==> config.mk <==
export PLATFORM = asap7
export DESIGN_NAME = axi_fetch_unit
export DESIGN_NICKNAME = d
export VERILOG_FILES = /design/src/rtl/axi_fetch_unit.sv
export SDC_FILE = /design/constraint.sdc
export NUM_CORES = 2
export LEC_CHECK = 0
export BUFFER_PORTS_ARGS = -buffer_cell BUFx2_ASAP7_75t_R
export CORE_MARGIN = 1
export CORE_UTILIZATION = 60
export CORNER = WC
export CTS_CLUSTER_DIAMETER = 20
export DETAILED_ROUTE_END_ITERATION = 16
export PLACE_DENSITY = 0.88
export SLEW_MARGIN = 25
export SYNTH_ARGS = -nofsm -noshare
export SYNTH_HDL_FRONTEND = slang
export SYNTH_SLANG_ARGS = --single-unit
==> constraint.sdc <==
# times in ps, capacitances in fF
create_clock -name clk -period 1815 [get_ports clk]
set_input_delay 453.75 -clock clk [delete_from_list [all_inputs] [get_ports clk]]
set_output_delay 453.75 -clock clk [all_outputs]
set_load 2 [all_outputs]
==> src/rtl/axi_fetch_unit.sv <==
// axi_fetch_unit
//   Instruction fetch front end. Issues fixed-length INCR bursts on an AXI4
//   read channel, splits each data beat into 32-bit instruction words and
//   buffers them in a first-word fall-through FIFO for the consumer.
//
// Ports
//   clk, reset            clock, synchronous active-high reset
//   entry                 start PC, loaded while reset is high
//   redirect_valid/_pc    one-cycle PC redirect (flushes the buffer)
//   m_axi_ar*             AXI4 read address channel (master side)
//   m_axi_r*              AXI4 read data channel (master side)
//   inst_valid/_ready     instruction handshake
//   inst_data, inst_pc    head instruction word and its PC
//   halt                  sticky, an all-zero beat was fetched
//   bus_err               sticky, a beat came back with a non-OKAY response
//
// Build option
//   FETCH_TRACE_EN        when defined, every instruction pop prints
//                         "PC 0x<pc>: Instruction 0x<inst>"
//
// state | meaning
// IDLE  | wait for room for a whole burst in the buffer
// ADDR  | AR request outstanding
// DATA  | accepting beats and pushing instructions
// FLUSH | draining beats of an abandoned burst until rlast
// STOP  | halted or bus error, waiting for redirect or reset

module axi_fetch_unit #(
    parameter int ID_WIDTH   = 13,
    parameter int ADDR_WIDTH = 64,
    parameter int DATA_WIDTH = 64,
    parameter int BURST_LEN  = 8,
    parameter int FIFO_DEPTH = 16
) (
    input  logic                  clk,
    input  logic                  reset,
    input  logic [ADDR_WIDTH-1:0] entry,
    input  logic                  redirect_valid,
    input  logic [ADDR_WIDTH-1:0] redirect_pc,
    output logic [ID_WIDTH-1:0]   m_axi_arid,
    output logic [ADDR_WIDTH-1:0] m_axi_araddr,
    output logic [7:0]            m_axi_arlen,
    output logic [2:0]            m_axi_arsize,
    output logic [1:0]            m_axi_arburst,
    output logic                  m_axi_arlock,
    output logic [3:0]            m_axi_arcache,
    output logic [2:0]            m_axi_arprot,
    output logic                  m_axi_arvalid,
    input  logic                  m_axi_arready,
    input  logic [ID_WIDTH-1:0]   m_axi_rid,
    input  logic [DATA_WIDTH-1:0] m_axi_rdata,
    input  logic [1:0]            m_axi_rresp,
    input  logic                  m_axi_rlast,
    input  logic                  m_axi_rvalid,
    output logic                  m_axi_rready,
    output logic                  inst_valid,
    input  logic                  inst_ready,
    output logic [31:0]           inst_data,
    output logic [ADDR_WIDTH-1:0] inst_pc,
    output logic                  halt,
    output logic                  bus_err
);

    localparam int LANES      = DATA_WIDTH / 32;
    localparam int BEAT_BYTES = DATA_WIDTH / 8;
    localparam int OFF_W      = $clog2(BEAT_BYTES);
    localparam int PTR_W      = $clog2(FIFO_DEPTH);
    localparam int CNT_W      = PTR_W + 1;
    localparam int ADMIT_MAX  = FIFO_DEPTH - BURST_LEN * LANES;

    localparam logic [ADDR_WIDTH-1:0] BEAT_INC    = ADDR_WIDTH'(BEAT_BYTES);
    localparam logic [ADDR_WIDTH-1:0] BURST_BYTES = ADDR_WIDTH'(BURST_LEN * BEAT_BYTES);
    localparam logic [ADDR_WIDTH-1:0] ALIGN_MASK  = ~ADDR_WIDTH'(BEAT_BYTES - 1);

    localparam logic [2:0] S_IDLE  = 3'd0;
    localparam logic [2:0] S_ADDR  = 3'd1;
    localparam logic [2:0] S_DATA  = 3'd2;
    localparam logic [2:0] S_FLUSH = 3'd3;
    localparam logic [2:0] S_STOP  = 3'd4;

    logic [2:0]            state;
    logic [ADDR_WIDTH-1:0] fetch_pc;
    logic [ADDR_WIDTH-1:0] ar_addr_q;
    logic [ADDR_WIDTH-1:0] beat_pc;
    logic                  redir_pend;

    logic [ADDR_WIDTH-1:0] pc_mem   [FIFO_DEPTH];
    logic [31:0]           data_mem [FIFO_DEPTH];
    logic [PTR_W-1:0]      wr_ptr;
    logic [PTR_W-1:0]      rd_ptr;
    logic [CNT_W-1:0]      count;

    logic                  r_fire;
    logic                  beat_err;
    logic                  beat_zero;
    logic                  push_beat;
    logic                  pop;
    logic                  room_for_burst;
    logic [ADDR_WIDTH-1:0] lane_pc  [LANES];
    logic                  push_en  [LANES];
    logic [PTR_W-1:0]      push_off [LANES];
    logic [CNT_W-1:0]      push_cnt;

    logic [ID_WIDTH-1:0]   unused_rid;
    assign unused_rid = m_axi_rid;

    assign m_axi_arvalid = (state == S_ADDR);
    assign m_axi_araddr  = m_axi_arvalid ? ar_addr_q : '0;
    assign m_axi_arlen   = m_axi_arvalid ? 8'(BURST_LEN - 1) : '0;
    assign m_axi_arsize  = m_axi_arvalid ? 3'(OFF_W) : '0;
    assign m_axi_arburst = m_axi_arvalid ? 2'b01 : 2'b00;
    assign m_axi_arcache = m_axi_arvalid ? 4'b0011 : 4'b0000;
    assign m_axi_arprot  = m_axi_arvalid ? 3'b100 : 3'b000;
    assign m_axi_arid    = '0;
    assign m_axi_arlock  = 1'b0;

    assign m_axi_rready = (state == S_DATA) || (state == S_FLUSH);

    assign r_fire    = m_axi_rvalid && m_axi_rready;
    assign beat_err  = (m_axi_rresp != 2'b00);
    assign beat_zero = (m_axi_rdata == '0);
    // A redirect in the same cycle wins over the push.
    assign push_beat = (state == S_DATA) && r_fire && !beat_err && !beat_zero && !redirect_valid;

    assign inst_valid     = (count != '0);
    assign inst_data      = data_mem[rd_ptr];
    assign inst_pc        = pc_mem[rd_ptr];
    assign pop            = inst_valid && inst_ready;
    assign room_for_burst = (count <= CNT_W'(ADMIT_MAX));

    // Lanes below fetch_pc belong to a mid-beat entry point and are skipped;
    // the surviving lanes are packed into consecutive FIFO slots.
    always_comb begin
        push_cnt = '0;
        for (int k = 0; k < LANES; k++) begin
            lane_pc[k]  = beat_pc + ADDR_WIDTH'(4 * k);
            push_en[k]  = push_beat && (lane_pc[k] >= fetch_pc);
            push_off[k] = push_cnt[PTR_W-1:0];
            if (push_en[k]) begin
                push_cnt = push_cnt + CNT_W'(1);
            end
        end
    end

    always_ff @(posedge clk) begin
        if (reset) begin
            state      <= S_IDLE;
            fetch_pc   <= entry;
            ar_addr_q  <= '0;
            beat_pc    <= '0;
            redir_pend <= 1'b0;
            halt       <= 1'b0;
            bus_err    <= 1'b0;
        end else begin
            if (redirect_valid) begin
                fetch_pc <= redirect_pc;
                halt     <= 1'b0;
                bus_err  <= 1'b0;
            end
            case (state)
                S_IDLE: begin
                    if (!redirect_valid && !halt && !bus_err && room_for_burst) begin
                        state      <= S_ADDR;
                        ar_addr_q  <= fetch_pc & ALIGN_MASK;
                        redir_pend <= 1'b0;
                    end
                end
                S_ADDR: begin
                    // A redirect cannot withdraw an AR already on the bus, and
                    // once accepted its beats must be drained before re-fetching.
                    if (m_axi_arready) begin
                        beat_pc    <= ar_addr_q;
                        state      <= (redirect_valid || redir_pend) ? S_FLUSH : S_DATA;
                        redir_pend <= 1'b0;
                    end else if (redirect_valid) begin
                        redir_pend <= 1'b1;
                    end
                end
                S_DATA: begin
                    if (r_fire) begin
                        beat_pc <= beat_pc + BEAT_INC;
                        if (redirect_valid) begin
                            state <= m_axi_rlast ? S_IDLE : S_FLUSH;
                        end else if (beat_err || beat_zero) begin
                            if (beat_err) begin
                                bus_err <= 1'b1;
                            end else begin
                                halt <= 1'b1;
                            end
                            state <= m_axi_rlast ? S_STOP : S_FLUSH;
                        end else if (m_axi_rlast) begin
                            fetch_pc <= ar_addr_q + BURST_BYTES;
                            state    <= S_IDLE;
                        end
                    end else if (redirect_valid) begin
                        state <= S_FLUSH;
                    end
                end
                S_FLUSH: begin
                    if (r_fire && m_axi_rlast) begin
                        state <= (!redirect_valid && (halt || bus_err)) ? S_STOP : S_IDLE;
                    end
                end
                S_STOP: begin
                    if (redirect_valid) begin
                        state <= S_IDLE;
                    end
                end
                default: state <= S_IDLE;
            endcase
        end
    end

    always_ff @(posedge clk) begin
        if (reset || redirect_valid) begin
            wr_ptr <= '0;
            rd_ptr <= '0;
            count  <= '0;
        end else begin
            wr_ptr <= wr_ptr + push_cnt[PTR_W-1:0];
            if (pop) begin
                rd_ptr <= rd_ptr + PTR_W'(1);
            end
            count <= count + push_cnt - CNT_W'(pop);
        end
    end

    always_ff @(posedge clk) begin
        for (int k = 0; k < LANES; k++) begin
            if (push_en[k]) begin
                pc_mem[wr_ptr + push_off[k]]   <= lane_pc[k];
                data_mem[wr_ptr + push_off[k]] <= m_axi_rdata[32*k +: 32];
            end
        end
    end

`ifdef FETCH_TRACE_EN
    always_ff @(posedge clk) begin
        if (!reset && pop) begin
            $display("PC 0x%0h: Instruction 0x%08h", inst_pc, inst_data);
        end
    end
`endif

endmodule

==> results.md <==
- Setup TNS: 0 ps
- Leakage power: ~21000 nW
- Wl on M2: 10100 um
- Crit. End Element: flop
- Crit path DAT: between 1500 and 2000 ps
- Antenna-violating nets left: 0
- Die W: between 40 and 50 um
- Slew headroom: 12.9%
- Share of cells above drive strength 1: between 30% and 40%
- Die ar.: 2450 um^2
- WP data required: 1932 ps
- Placed Area: 1330 um^2
- Post-cts resize count: 0
- Root buffer cell: BUFx16f
- Area growth syn-to-layout: 3.97%
- Post-synth ARST share: 0%
- H-tree depth: 3
- Global Route Usage Sum: 17.7%
- Max IR drop VDD: 0.00148 V
- Hold slack: 78.8 ps
- Number of fillers in the final layout: a little under 10000
- CTS Hold Bufs: 0
- Count of final setup violators: 0
- Largest net degree at the start of global routing: between 100 and 150
- Final global-route overflow total: 0
- Fmax: 676 MHz
- Hold Vio Cnt, Final: 0
- CTS clk-pin slew, worst paths: 23 ps
- Sink Count: 1713
- Pwr dens: 1680 nW/um^2
- CP max FO: 39
- CTS tree: done
- Synth Area per Inst: 0.123 um^2
- Post-CTS setup buffer count: 0
- Routability cong.: 0.612
- Max-slew violations: 0
- Ports: 413
- Nets: between 10000 and 15000
- Global-route wire length before repair: 54800 um
- CTS Buf Count: 95
- Initial DRC count: 3601
- Synth area leaders: DFFHQNx1, OA21x2, BUFx2
- Clk Latency, worst-skew pair: 148 ps
- DR WL M3: 18300 um
- Ys flop type: DFFHQNx1
- Clock Path Buffers: 3
- Tmin final: 1480 ps
- Clock Skews: 22.2 ps
- DR pass1 iterations: 8
- Tightest Pin Transition: 279 ps
- Largest area contributor in the netlist: DFFHQNx1
- Core area: 2240 um^2
- Period Utilization, post-route: 81.5%
- WL M4: 7660 um
- Chip height: 49.5 um
- DP HPWL: roughly 23000 um
- Vias per cell: roughly 9.7
- N_diodes: 0
- Status: finished, final reports clean
- Post-Syn Instances: 11000
- Vias in the first global route: between 90000 and 100k
- Yosys reg bits: 1713
- Kind of critical path: in2reg
- Starting Density: 60.3%
- RSZ-0062 raised after global routing: no
- Seq/Total Area, Yosys: 37.0%
- Post-synth top cells: DFFHQNx1, BUFx2, OA21x2
- Post-synthesis instance area: 1350 um^2
- Via count: 108000
- HP Class: reg2reg
- Drt wl/cell: 3.42 um
- YS warnings: 1
- Input/output buffers: 369
- DRC viols: 0
- Std-Cell Rows: approximately 180
- Top-count cell post-synth: DFFHQNx1
- Synth top area share: 37.0%
- Wirelength, routed: around 38000 um
- Startpoint class of the critical path: input pin
- FF-to-FF setup slack: roughly 580 ps
- Netlist cell types: slightly above 40
- Post-route cell area: 1410 um^2
- Max Cap Violations: 0
-- path summary, 6_finish.rpt --
kind                   startpoint            end  cells after the start
setup reg to reg      beat_pc[43]  pc_mem[4][53]                     12
hold / removal      pc_mem[14][2]  pc_mem[14][2]                      1
hold reg to reg     pc_mem[14][2]  pc_mem[14][2]                      1
setup / recovery  m_axi_rdata[25]  pc_mem[4][53]                     13
-- through the flow --
step / setup WS (ps) / utilization (%) / cells / total power, W
floorplan: 499 / - / 11100 / 0.00147
global placement: 227 / 59.0 / 10800 / 0.00154
detailed placement: 228 / 59.5 / 10900 / 0.00155
CTS: 313 / 62.0 / 11100 / 0.00234
global route: 344 / 62.7 / 11100 / 0.00240
finish: 335 / 62.7 / 11100 / 0.00237
-- flip-flops by register name, summed over array words and instances, names as in the netlist, named ones only --
| name | count |
|---|---|
| fetch_pc | 64 |
| redir_pend | 1 |
| ar_addr_q | 61 |
| rd_ptr | 4 |
| data_mem | 512 |
| pc_mem | 992 |
| wr_ptr | 4 |
| halt | 1 |
| bus_err | 1 |
| beat_pc | 61 |
| count | 5 |
| state | 3 |
-- layout make-up --
class,count,area (um^2),share of cell area (%)
sequential,1713,500,35.6
tap,438,12.8,0.909
inverter,1134,49.9,3.55
multi-input combinational,6923,711,50.6
clock inverter,23,4.27,0.304
tie,30,1.31,0.0934
timing repair buffer,719,75.7,5.39
clock buffer,155,50.9,3.62
-- cells by family after synthesis --
kind of cell,synth area share [%]
AO/OA/AOI/OAI,32.8
XOR/XNOR,0.715
adder cells (fa/ha/maj),0.0938
buffers and inverters,10.5
flip-flops,37.0
other,0.00324
AND/OR/NAND/NOR,18.9
-- routing by layer --
metal | track usage, % | share of wire [%]
M6 | 0.0376 | 0.20
M2 | 38.5 | 27
M3 | 36.4 | 48
M7 | 0.146 | 0.10
M4 | 6.20 | 20
M5 | 5.52 | 5.0
-- worst max-delay path, cell delays in order --
cell	delay, ps
BUFx2	55
OR4x1	80
OR5x1	76
OR4x1	101
OA21x2	62
AND3x1	70
OA211x2	95
AOI211x1	59
BUFx5	94
BUFx3	101
OA21x2	138
BUFx3	109
AOI21x1	33
-- report_power, final --
part	leakage, nW	total [W]	internal, W	switching (W)
Combinational	14900	0.000535	0.000249	0.000270
Sequential	4920	0.00101	0.000945	0.0000608
Clock	1170	0.000822	0.000495	0.000325
Total	21000	0.00237	0.00169	0.000657
-- placed cells by master, fill, tap and decap left out, types with 95 or more instances in the layout --
cell      Yosys  final
INVx1      1134   1126
OR4x1       127    127
AO221x1     273    273
OA211x2     760    760
OA21x2     1138   1138
BUFx2      1249    477
NOR2x1      261    261
DFFHQNx1   1713   1706
AND3x1      468    468
OR3x1       694    694
AOI21x1     641    641
AO21x1      819    817
AND2x2      406    406
NAND2x1     845    845
BUFx24        0     95
Power figures use the tool's default switching activity.
